[src/rtl/ahb_arbiter.sv]
// Two-master AHB arbiter: registered one-hot grants, burst-aware grant locking,
// and tracking of the address-phase and data-phase bus owners.
module ahb_arbiter #(
   parameter int DEFAULT_MASTER = 1,
   parameter bit RR_EN          = 1'b1
) (
   input  logic       hclk,
   input  logic       hresetn,
   input  logic       hbusreq_m1,
   input  logic       hbusreq_m2,
   input  logic [1:0] htrans,
   input  logic [2:0] hburst,
   input  logic       hready,
   input  logic [1:0] hresp,
   output logic       hgrant_m1,
   output logic       hgrant_m2,
   output logic [1:0] hmaster,
   output logic [1:0] hmaster_data
);

   localparam logic [1:0] DEF_IDX = (DEFAULT_MASTER == 2) ? 2'd2 : 2'd1;
   localparam logic       DEF_M2  = (DEFAULT_MASTER == 2);

   localparam logic [1:0] TR_IDLE   = 2'b00;
   localparam logic [1:0] TR_NONSEQ = 2'b10;
   localparam logic [1:0] TR_SEQ    = 2'b11;
   localparam logic [2:0] BU_INCR   = 3'b001;

   typedef enum logic {OPEN = 1'b0, LOCKED = 1'b1} state_t;

   state_t     state, state_nxt;
   logic [4:0] beats_left, beats_left_nxt;
   logic [4:0] len;
   logic       gnt_m1, gnt_m2, gnt_m1_nxt, gnt_m2_nxt;
   logic [1:0] hmaster_q, hmaster_data_q;
   logic       acc_nonseq, acc_seq, resp_err;
   logic       owner_req, incr_lock, arb_en, win_m2;

   // SINGLE and INCR count as one beat; fixed bursts use hburst[2:1] only.
   function automatic logic [4:0] burst_len(input logic [1:0] kind);
      case (kind)
         2'b00:   burst_len = 5'd1;
         2'b01:   burst_len = 5'd4;
         2'b10:   burst_len = 5'd8;
         default: burst_len = 5'd16;
      endcase
   endfunction

   always_comb begin
      acc_nonseq     = hready && (htrans == TR_NONSEQ);
      acc_seq        = hready && (htrans == TR_SEQ);
      resp_err       = (hresp != 2'b00);
      len            = burst_len(hburst[2:1]);

      beats_left_nxt = beats_left;
      if (acc_nonseq)
         beats_left_nxt = len - 5'd1;
      else if (acc_seq && (beats_left != 5'd0))
         beats_left_nxt = beats_left - 5'd1;

      // An error response wins over any transition, so the exit happens once.
      state_nxt = state;
      case (state)
         OPEN:    if (acc_nonseq && (len > 5'd1) && !resp_err) state_nxt = LOCKED;
         LOCKED:  if (resp_err || (acc_seq && (beats_left <= 5'd1))) state_nxt = OPEN;
         default: state_nxt = OPEN;
      endcase
   end

   always_comb begin
      owner_req  = (hmaster_q == 2'd2) ? hbusreq_m2 : hbusreq_m1;
      incr_lock  = (hburst == BU_INCR) && (htrans != TR_IDLE) && owner_req;
      arb_en     = hready && (state_nxt == OPEN) && !incr_lock;

      win_m2     = gnt_m2;
      gnt_m1_nxt = gnt_m1;
      gnt_m2_nxt = gnt_m2;
      if (arb_en) begin
         if (hbusreq_m1 && hbusreq_m2)
            win_m2 = RR_EN ? (hmaster_q != 2'd2) : 1'b0;
         else if (hbusreq_m1)
            win_m2 = 1'b0;
         else if (hbusreq_m2)
            win_m2 = 1'b1;
         else
            win_m2 = DEF_M2;
         gnt_m1_nxt = !win_m2;
         gnt_m2_nxt = win_m2;
      end
   end

   // Owners advance only on ready edges; data owner trails the address owner.
   always_ff @(posedge hclk) begin
      if (!hresetn) begin
         state          <= OPEN;
         beats_left     <= 5'd0;
         gnt_m1         <= !DEF_M2;
         gnt_m2         <= DEF_M2;
         hmaster_q      <= DEF_IDX;
         hmaster_data_q <= DEF_IDX;
      end else begin
         state      <= state_nxt;
         beats_left <= beats_left_nxt;
         gnt_m1     <= gnt_m1_nxt;
         gnt_m2     <= gnt_m2_nxt;
         if (hready) begin
            hmaster_q      <= gnt_m2 ? 2'd2 : 2'd1;
            hmaster_data_q <= hmaster_q;
         end
      end
   end

   assign hgrant_m1    = gnt_m1;
   assign hgrant_m2    = gnt_m2;
   assign hmaster      = hmaster_q;
   assign hmaster_data = hmaster_data_q;

endmodule

[config.mk]
export PLATFORM = asap7
export DESIGN_NAME = ahb_arbiter
export DESIGN_NICKNAME = d
export VERILOG_FILES = /design/src/rtl/ahb_arbiter.sv
export SDC_FILE = /design/constraint.sdc
export NUM_CORES = 1
export LEC_CHECK = 0
export BUFFER_PORTS_ARGS = -buffer_cell BUFx2_ASAP7_75t_R
export CAP_MARGIN = 40
export CORE_ASPECT_RATIO = 1.1
export CORE_MARGIN = 0.5
export CORE_UTILIZATION = 45
export CORNER = WC
export DETAILED_ROUTE_END_ITERATION = 10
export PLACE_DENSITY = 0.77
export SYNTH_ARGS = -nofsm -noshare
export SYNTH_HDL_FRONTEND = slang
export SYNTH_SLANG_ARGS = --single-unit
export TNS_END_PERCENT = 20
[constraint.sdc]
# times in ps, capacitances in fF
create_clock -name hclk -period 1040 [get_ports hclk]
set_input_delay 104 -clock hclk [delete_from_list [all_inputs] [get_ports hclk]]
set_output_delay 104 -clock hclk [all_outputs]
set_load 5 [all_outputs]
==> results.ini, run 1 <==
[pwr]
power_density_nw_per_um2 = 1990
p_total_uw = 25.3
ir_drop_mv = 0.734
leakagePower_nw = 149

[clock_network]
clk_latency_ps = 60
clk_pin_slew_ps = 36
cts_resized = 0
ctsHtreeMaxLevel = 1
clock_path_buffers = 2
cts_root_buf = BUFx2
clock_sinks = 12
cts-buffers-inserted = 3
cts_tree = done
cts_setup_buffers = 0
hold_buffers = 0

[yosys]
synth-simple-area-share = 0.253
yosys_warnings = 1
synth.avg_cell_area_um2 = 0.125
post_synth_fa_ha_maj_area_fraction = 0
syn_inst = 86
synthArstFlopShare = 0
synth_compound_area_frac = 0.293
synth-xor-area-share = 0.0162
synth_top_area_frac = 0.324
synth.area.top_cells = DFFHQNx1 (32%), OA21x2 (9.5%), AOI21x1 (5.4%)
syn-cell-area_um2 = 10.8
synth_fp_nets = 98
synth_cell_types = 27
ys.flop_type = DFFHQNx1
synth_comb_area_leader = compound AO/OA/AOI/OAI gates
synth.yosys.seq_area_share = 0.324
yosys_register_bits = 12
yosysTopAreaCell = DFFHQNx1

[final_layout]
layout-drive-gt1-share = 0.460
final_cell_mix = BUFx2 (20), INVx1 (12), DFFHQNx1 (12)
final_common_cell = BUFx2
fin_cells = 136
final_area_um2 = 12.7
n_antenna_cell = 0
finalNetCount = 113
fillers = 134
areaGrowthSynthToFinish_pct = 17.8

[timing]
clock_skew_ps = 5.16
fin_setup_tns_ps = 0
final_max_slew_viol_count = 0
finalHoldViolations = 0
rsz0062_at_grt = no
fmax_ghz = 2.53
period_minus_slack_ps = 395
whs_ps = 77.8
setup_viol = 0
relSlewSlack = 0.646
tightest_slew_ps = 113
period_share = 0.380

[place]
hpwl_um = 137
gp_congestion = 0.476
portBuffers = 17
dp_cells = 132
post_dp_cell_area_um2 = 12.4

[worst_setup_path]
cp.arrival_ps = 435
crit_path_start = beats_left[1]$_SDFFE_PN0P_
reg2reg_from = beats_left[1]$_SDFFE_PN0P_
reg2regPathDepth = 5
crit_fanout = 8
crit_type = flop to flop
cp-start-kind = flop
cp.required_ps = 1080
crit_path_end_kind = flop

[floorplanning]
die-area_um2 = 34.8
pin_count = 18
initial_core_util = 0.484
die_x_um = 5.67
rows = 18
core-area_um2 = 22.3
dieHeight_um = 6.14

[detailed_routing]
drc = 0
vias_per_cell = 5.79
route.m3.wl_um = 86
post_drt_wl_per_cell_um = 1.28
wl_m2_um = 61
drt_iter0_markers = 4
dr.pass1.iters = 2
wl_m4_um = 20
vias = 787
wl_um = 174
antenna_left = 0

[grt]
grt_pass1_wl_um = 296
grt.overflow.total = 0
grt_max_degree = 13
groute.usage.overall = 0.0707
grt_pass1_vias = 774

[hold_path]
hp-start = hgrant_m1$_SDFFE_PN1P_
min_path_cells = 1
min_path_type = flop to flop

[job]
cap_violations = 0

[outcome]
outcome = completed

## routing by layer
| layer | vias to the layer above | share of wire | global-route usage |
|---|---|---|---|
| M2 | 404 | 0.35 | 0.153 |
| M6 | 0 | 0 | 0 |
| M3 | 53 | 0.49 | 0.145 |
| M4 | 6 | 0.11 | 0.0120 |
| M1 | 324 | - | - |
| M5 | 0 | 0.029 | 0.0357 |
| M7 | - | 0 | 0 |
## final cells by class
| type | instances | area (um^2) | share of cell area |
|---|---|---|---|
| Multi-Input combinational cell | 55 | 6.07 | 0.477 |
| Clock buffer | 4 | 0.335 | 0.0264 |
| Timing Repair Buffer | 17 | 1.24 | 0.0975 |
| Inverter | 12 | 0.525 | 0.0413 |
| Tap cell | 36 | 1.05 | 0.0826 |
| Sequential cell | 12 | 3.50 | 0.275 |
## metrics by stage
step	setup WS, ps	utilization
2_1_floorplan	654	-
3_3_place_gp	613	0.555
3_5_place_dp	607	0.555
4_1_cts	647	0.570
5_1_grt	636	0.570
6_report	645	0.570
## cell families (layout without fill, tap and decap cells)
kind of cell	count (synthesis)	count (layout)
and+or+nand+nor	28	28
AOI/OAI and AO/OA	26	26
buffers and inverters	19	33
DFF	12	12
xor gates and xnor gates	1	1
## critical path: stages, from the launching register on
cell      delay (ps)
DFFHQNx1         121
AND5x1            57
AOI21x1           42
AND5x1            75
XNOR2x1           35
AND3x2            43
## final timing paths
kind | to | slack [ps]
hold / removal | hgrant_m1$_SDFFE_PN1P_ | 78
hold reg to reg | hgrant_m1$_SDFFE_PN1P_ | 78
setup reg to reg | beats_left[4]$_SDFFE_PN0P_ | 645
setup / recovery | beats_left[4]$_SDFFE_PN0P_ | 645
## cells in the mapped netlist, types with 2 or more instances
library cell,n
AOI21x1,5
AND3x1,4
AO21x1,2
NAND2x1,4
BUFx6f,2
AND5x1,3
OA211x2,3
BUFx2,4
AND2x2,3
INVx1,12
OR3x1,2
OA31x2,2
OA21x2,10
DFFHQNx1,12
NOR2x1,4
AND4x1,3
## power by group
part | total, mW | switching [mW] | internal, mW | leakage (nW)
registers | 0.0123 | 0.000726 | 0.0116 | 33.8
logic | 0.00582 | 0.00276 | 0.00295 | 111
clock network | 0.00719 | 0.00352 | 0.00366 | 4.71
total | 0.0253 | 0.00700 | 0.0182 | 149
## flip-flops by register name, summed over array words and instances, names as in the netlist
name and cells:
hgrant_m1 1, hmaster 2, hmaster_data 2, hgrant_m2 1
state 1, beats_left 5
No activity file was read; power rests on OpenSTA's default activity.
==> run 2, diff against run 1 <==
--- a/config.mk
+++ b/config.mk
@@ -5,6 +5,7 @@
 export SDC_FILE = /design/constraint.sdc
 export NUM_CORES = 1
 export LEC_CHECK = 0
+export ABC_AREA = 1
 export BUFFER_PORTS_ARGS = -buffer_cell BUFx2_ASAP7_75t_R
 export CAP_MARGIN = 40
 export CORE_ASPECT_RATIO = 1.1
@@ -12,7 +13,7 @@
 export CORE_UTILIZATION = 45
 export CORNER = WC
 export DETAILED_ROUTE_END_ITERATION = 10
-export PLACE_DENSITY = 0.77
+export PLACE_DENSITY = 0.79
 export SYNTH_ARGS = -nofsm -noshare
 export SYNTH_HDL_FRONTEND = slang
 export SYNTH_SLANG_ARGS = --single-unit
==> constraint.sdc (replaced) <==
# times in ps, capacitances in fF
create_clock -name hclk -period 325 [get_ports hclk]
set_input_delay 32.5 -clock hclk [delete_from_list [all_inputs] [get_ports hclk]]
set_output_delay 32.5 -clock hclk [all_outputs]
set_load 5 [all_outputs]
==> results.ini, run 2 <==
[outcome]
outcome = completed

[yosys]
syn-cell-area_um2 = 11.8  ; +9.2%
post_synth_fa_ha_maj_area_fraction = 0  ; unchanged
synth_cell_types = 18  ; -33%
synth.avg_cell_area_um2 = 0.113  ; -9.7%
synth-xor-area-share = 0  ; -0.0162
syn_inst = 104  ; +21%
yosysTopAreaCell = DFFHQNx1
synth_top_area_frac = 0.297  ; -0.0273
synth-simple-area-share = 0.295  ; +0.0419
ys.flop_type = DFFHQNx1
synth_compound_area_frac = 0.312  ; +0.0186
synth.area.top_cells = DFFHQNx1 (30%), NOR2x1 (11%), OAI21x1 (11%)
synthTopCellsByCount = INVx1 (20), NOR2x1 (15), DFFHQNx1 (12)
synth.most_common_cell = INVx1
synth_comb_area_leader = compound AO/OA/AOI/OAI gates
yosys_register_bits = 12  ; unchanged
synth.yosys.seq_area_share = 0.297  ; -0.0273
synth_fp_nets = 116  ; +18%
yosys_warnings = 1  ; unchanged
synthArstFlopShare = 0  ; unchanged

[clock_network]
cts-buffers-inserted = 3  ; unchanged
clock_sinks = 12  ; unchanged
cts_root_buf = BUFx2
cts_tree = done
clk_pin_slew_ps = 39  ; +3 ps
cts_resized = 0  ; unchanged
clock_path_buffers = 2  ; unchanged
clk_latency_ps = 62  ; about the same
ctsHtreeMaxLevel = 1  ; unchanged

[worst_setup_path]
reg2reg_from = beats_left[4]$_SDFFE_PN0P_
crit_fanout = 4  ; -4
cp.arrival_ps = 361  ; -74 ps
path_cells = NAND2x1 > NOR2x1 > AOI21x1 > BUFx2 > AND3x1 > AOI211x1
crit_path_end_kind = flop
max_stage_delay_ps = 103  ; -18 ps
r2r_slack_ps = 20  ; -625 ps
crit_type = flop to flop
crit_path_top_delay_cell = DFFHQNx1
cp-start-kind = flop
reg2regPathDepth = 6  ; +1
r2r-end = beats_left[1]$_SDFFE_PN0P_
cp.required_ps = 381  ; -699 ps

[pwr]
leakagePower_nw = 160  ; +6.8%
ir_drop_mv = 2.92  ; +300%
power_density_nw_per_um2 = 5980  ; +200%
p_int_uw = 59.1  ; +220%
p_seq_frac = 0.436  ; -0.051
share_comb_of_total_power = 0.290  ; +0.060
p_sw_frac = 0.326  ; +0.0500
power_frac_clock = 0.274  ; -0.010
switching_power_uw = 28.7  ; +310%

[hold_path]
hp-start = hburst[2]
min_path_cells = 3  ; +2
min_to = beats_left[2]$_SDFFE_PN0P_
min_path_type = primary input to flop

[detailed_routing]
vias_per_cell = 5.37  ; -7.2%
antenna_left = 0  ; unchanged
drc = 0  ; unchanged
post_drt_wl_per_cell_um = 1.20  ; -5.9%
vias = 897  ; +14%
drt_iter0_markers = 1  ; -3
dr.pass1.iters = 2  ; unchanged
wl_um = 201  ; +16%

[grt]
grt_pass1_vias = 932  ; +20%
groute.usage.overall = 0.0769  ; +0.00621
grt_pass1_wl_um = 367  ; +24%
grt.overflow.total = 0  ; unchanged
grt_max_degree = 8  ; -5

[timing]
clock_skew_ps = 4.64  ; -0.520 ps
tightest_slew_ps = 97.0  ; -16.3 ps
setup_viol = 0  ; unchanged
relSlewSlack = 0.697  ; +0.0509
setup_ws_ps = 20.3  ; -625 ps
fin_setup_tns_ps = 0  ; unchanged
rsz0062_at_grt = no
period_share = 0.938  ; +0.558
final_max_slew_viol_count = 0  ; unchanged
finalHoldViolations = 0  ; unchanged
fmax_ghz = 3.28  ; +30%
period_minus_slack_ps = 305  ; -90.1 ps

[final_layout]
areaGrowthSynthToFinish_pct = 24.7
top_register = beats_left
layout-drive-gt1-share = 0.341  ; -0.119
finalNetCount = 142  ; +26%
n_antenna_cell = 0  ; unchanged
final_cell_mix = BUFx2 (25), INVx1 (19), NOR2x1 (15)
postLayoutCoreUtil = 0.596  ; +0.0262
final_common_cell = BUFx2
largest_register_ffs = 5  ; unchanged

[floorplanning]
dieHeight_um = 6.37  ; +3.8%
core-area_um2 = 24.7  ; +11%
die_x_um = 5.88  ; +3.7%
pin_count = 18  ; unchanged
rows = 19  ; +1
initial_core_util = 0.478  ; -0.00583
die-area_um2 = 37.4  ; +7.6%

[place]
portBuffers = 17  ; unchanged
gp_congestion = 0.470  ; -1.2%
hpwl_um = 169  ; +24%
place_ws_ps = 27.5  ; -579 ps

[job]
cap_violations = 0  ; unchanged

run 2: cell count changes after synthesis, moves of 3 or more:
cell / previous run / this run
NOR2x1: 4 / 15
OAI21x1: 1 / 11
INVx1: 12 / 20
AOI21x1: 5 / 9
BUFx2: 4 / 0
NAND2x1: 4 / 8
OA21x2: 10 / 6
AND4x1: 3 / 0
AND5x1: 3 / 0
AO21x1: 2 / 5
run 2: how the worst max path moves through the flow:
stage / start / endpoint / slack, ps / cells after the start
after floorplan: beats_left[2]$_SDFFE_PN0P_ / beats_left[0]$_SDFFE_PN0P_ / 4 / 6
final: beats_left[4]$_SDFFE_PN0P_ / beats_left[1]$_SDFFE_PN0P_ / 20 / 6
after global routing: beats_left[4]$_SDFFE_PN0P_ / beats_left[1]$_SDFFE_PN0P_ / 3 / 6
after detailed placement: hmaster[1]$_SDFFE_PN0P_ / hgrant_m1$_SDFFE_PN1P_ / 28 / 7
after CTS: beats_left[4]$_SDFFE_PN0P_ / beats_left[1]$_SDFFE_PN0P_ / 20 / 6
after global placement: beats_left[4]$_SDFFE_PN0P_ / beats_left[2]$_SDFFE_PN0P_ / 34 / 6
run 2: timing repair:
action,in CTS,in global routing
setup buffers,0,0
hold endpoints to repair,2,0
hold buffers,1,0
run 2: layout make-up:
class,count,area (um^2)
fillers,138,9.96
multi-input cells,69,7.14
flip-flops and latches,12,3.50
repair buffers,22,1.60
well taps,38,1.11
inverters,22,1.01
clock buffers,4,0.335
run 2: logic make-up (layout without fill, tap and decap cells):
family	count (synthesis)	after routing
AO/OA/AOI/OAI	33	33
buffers and inverters	23	48
flip-flops	12	12
AND/OR/NAND/NOR	36	36
run 2: worst max-delay path, delay by kind of cell, from the launching register on:
kind / cells / cell delay (ps)
compound gates: 2 / 44
buf+inv: 1 / 45
flops: 1 / 103
simple gates: 3 / 106
run 2: metrics by stage:
| step | power (mW) | area [um^2] | cells | hold WS (ps) |
|---|---|---|---|---|
| floorplan | 0.0591 | 11.8 | 104 | 23.4 |
| global placement | 0.0648 | 14.3 | 162 | 65.2 |
| detailed placement | 0.0652 | 14.3 | 162 | 65.8 |
| CTS | 0.0883 | 14.7 | 167 | 7.45 |
| global route | 0.0908 | 14.7 | 167 | 6.19 |
| finish | 0.0879 | 14.7 | 167 | 6.73 |
run 2: power groups by stage:
stage               registers [mW]  logic (mW)  clock network [mW]
floorplan                   0.0398      0.0193                   0
CTS                         0.0383      0.0257              0.0242
detailed placement          0.0397      0.0255                   0
global route                0.0384      0.0270              0.0254
finish                      0.0383      0.0255              0.0241
global placement            0.0396      0.0252                   0
run 2: metal layers:
| metal | up-vias | global-route usage | routed length, um |
|---|---|---|---|
| M2 | 466 | 0.166 | 77 |
| M4 | 14 | 0.0250 | 13 |
| M7 | - | 0 | 0 |
| M3 | 39 | 0.152 | 97 |
| M6 | 0 | 0 | 0 |
| M1 | 378 | - | - |
| M5 | 0 | 0.0333 | 12 |
==> run 3, diff against run 2 <==
--- a/config.mk
+++ b/config.mk
@@ -10,10 +10,11 @@
 export CAP_MARGIN = 40
 export CORE_ASPECT_RATIO = 1.1
 export CORE_MARGIN = 0.5
-export CORE_UTILIZATION = 45
+export CORE_UTILIZATION = 30
 export CORNER = WC
+export CTS_CLUSTER_SIZE = 20
 export DETAILED_ROUTE_END_ITERATION = 10
-export PLACE_DENSITY = 0.79
+export PLACE_DENSITY = 0.6
 export SYNTH_ARGS = -nofsm -noshare
 export SYNTH_HDL_FRONTEND = slang
 export SYNTH_SLANG_ARGS = --single-unit
==> results.ini, run 3 (same netlist as run 2, synthesis figures left out) <==
[floorplanning]
rows = 24  ; +5
pin_count = 18  ; unchanged
initial_core_util = 0.309  ; -0.169
dieHeight_um = 7.57  ; +19%
die-area_um2 = 52.8  ; +41%
core-area_um2 = 38.1  ; +55%
die_x_um = 6.97  ; +19%

[hold_path]
min_path_type = primary input to flop

[clock_network]
cts_tree = done
cts_resized = 0  ; unchanged
ctsHtreeMaxLevel = 1  ; unchanged
cts-buffers-inserted = 3  ; unchanged
clk_latency_ps = 60  ; -2 ps
hold_buffers = 1  ; unchanged
clk_pin_slew_ps = 35  ; -5 ps
clock_sinks = 12  ; unchanged
cts_root_buf = BUFx2
cts_setup_buffers = 0  ; unchanged
clock_path_buffers = 2  ; unchanged

[grt]
grt_pass1_vias = 911  ; -2.3%
groute.usage.overall = 0.0538  ; -0.0231
grt_pass1_wl_um = 356  ; -3.0%
grt.overflow.total = 0  ; unchanged
grt_max_degree = 8  ; unchanged

[final_layout]
fillers = 204  ; +48%
layout-drive-gt1-share = 0.336  ; -0.00515
final_common_cell = BUFx2
fin_cells = 176  ; +5.4%
top_register = beats_left
areaGrowthSynthToFinish_pct = 26.2
finalNetCount = 142  ; unchanged
final_cell_mix = BUFx2 (25), INVx1 (19), NOR2x1 (15)
largest_register_ffs = 5  ; unchanged
n_antenna_cell = 0  ; unchanged

[detailed_routing]
dr.pass1.iters = 2  ; unchanged
antenna_left = 0  ; unchanged
drc = 0  ; unchanged
post_drt_wl_per_cell_um = 1.15  ; -4.2%
drt_iter0_markers = 24  ; +23
vias_per_cell = 5.04  ; -6.2%
wl_um = 203  ; +1.0%
vias = 887  ; -1.1%

[timing]
final_max_slew_viol_count = 0  ; unchanged
clock_skew_ps = 4.29  ; -0.348 ps
tightest_slew_ps = 105  ; +7.85 ps
period_minus_slack_ps = 299  ; -5.90 ps
relSlewSlack = 0.672  ; -0.0245
rsz0062_at_grt = no
finalHoldViolations = 0  ; unchanged
period_share = 0.919  ; -0.0182
fmax_ghz = 3.35  ; +2.0%
setup_viol = 0  ; unchanged
fin_setup_tns_ps = 0  ; unchanged

[place]
hpwl_um = 172  ; +1.3%
gp_congestion = 0.478  ; +1.6%
dp_cells = 172  ; +6.2%
portBuffers = 17  ; unchanged

[worst_setup_path]
cp-start-kind = flop
cp.arrival_ps = 357  ; -4 ps
crit_type = flop to flop
max_stage_delay_ps = 101  ; -2 ps
path_buf_inv = 1  ; unchanged
crit_path_top_delay_cell = DFFHQNx1
cp.required_ps = 383  ; +2 ps
crit_fanout = 4  ; unchanged
path_cells = NAND2x1 > NOR2x1 > AOI21x1 > BUFx2 > AND3x1 > AOI211x1
cp_top_family = simple AND/OR/NAND/NOR gates
crit_path_end_kind = flop

[pwr]
leakagePower_nw = 158  ; -1.2%
ir_drop_mv = 2.86  ; -1.9%
power_density_nw_per_um2 = 5520  ; -7.7%

[outcome]
outcome = completed

[job]
cap_violations = 0  ; unchanged

==> run 3: routing by layer <==
layer  routed length (um)  global-route usage
M6                      0                   0
M5                      4             0.00989
M2                     79               0.101
M4                     13              0.0268
M3                    106               0.120
M7                      0                   0
==> run 3: area by class of cell <==
type	instances	area, um^2	area share
Tap cell	48	1.40	0.0941
Multi-Input combinational cell	69	7.14	0.480
Inverter	22	1.01	0.0676
Timing Repair Buffer	22	1.60	0.108
Sequential cell	12	3.50	0.235
Clock buffer	3	0.219	0.0147
==> run 3: through the flow <==
stage          setup slack (ps)  area, um^2  hold slack (ps)  utilization  total power [mW]
3_3_place_gp               29.3        14.6             65.6        0.382            0.0650
5_1_grt                    11.5        14.9             7.26        0.390            0.0853
4_1_cts                    24.1        14.9             7.85        0.390            0.0828
3_5_place_dp               26.8        14.6             65.7        0.382            0.0652
2_1_floorplan              3.88        11.8             23.4            -            0.0591
6_report                   26.2        14.9             7.54        0.390            0.0821
==> run 3: worst min-delay path: cells and delay by family <==
kind	cells	cell delay, ps
compound gates	2	31
buf+inv	1	28
==> run 3: final timing paths <==
check | start | endpoint | slack [ps] | cells past startpoint
setup reg to reg | beats_left[4]$_SDFFE_PN0P_ | beats_left[1]$_SDFFE_PN0P_ | 26 | 6
hold / removal | hburst[2] | beats_left[2]$_SDFFE_PN0P_ | 8 | 3
setup / recovery | beats_left[4]$_SDFFE_PN0P_ | beats_left[1]$_SDFFE_PN0P_ | 26 | 6
hold reg to reg | hgrant_m1$_SDFFE_PN1P_ | hgrant_m1$_SDFFE_PN1P_ | 96 | 3
==> run 3: report_power, final <==
part | switching, mW | internal, mW | leakage [nW]
combinational | 0.0146 | 0.0107 | 121
clock | 0.0109 | 0.00741 | 2.83
sequential | 0.00159 | 0.0367 | 34.0
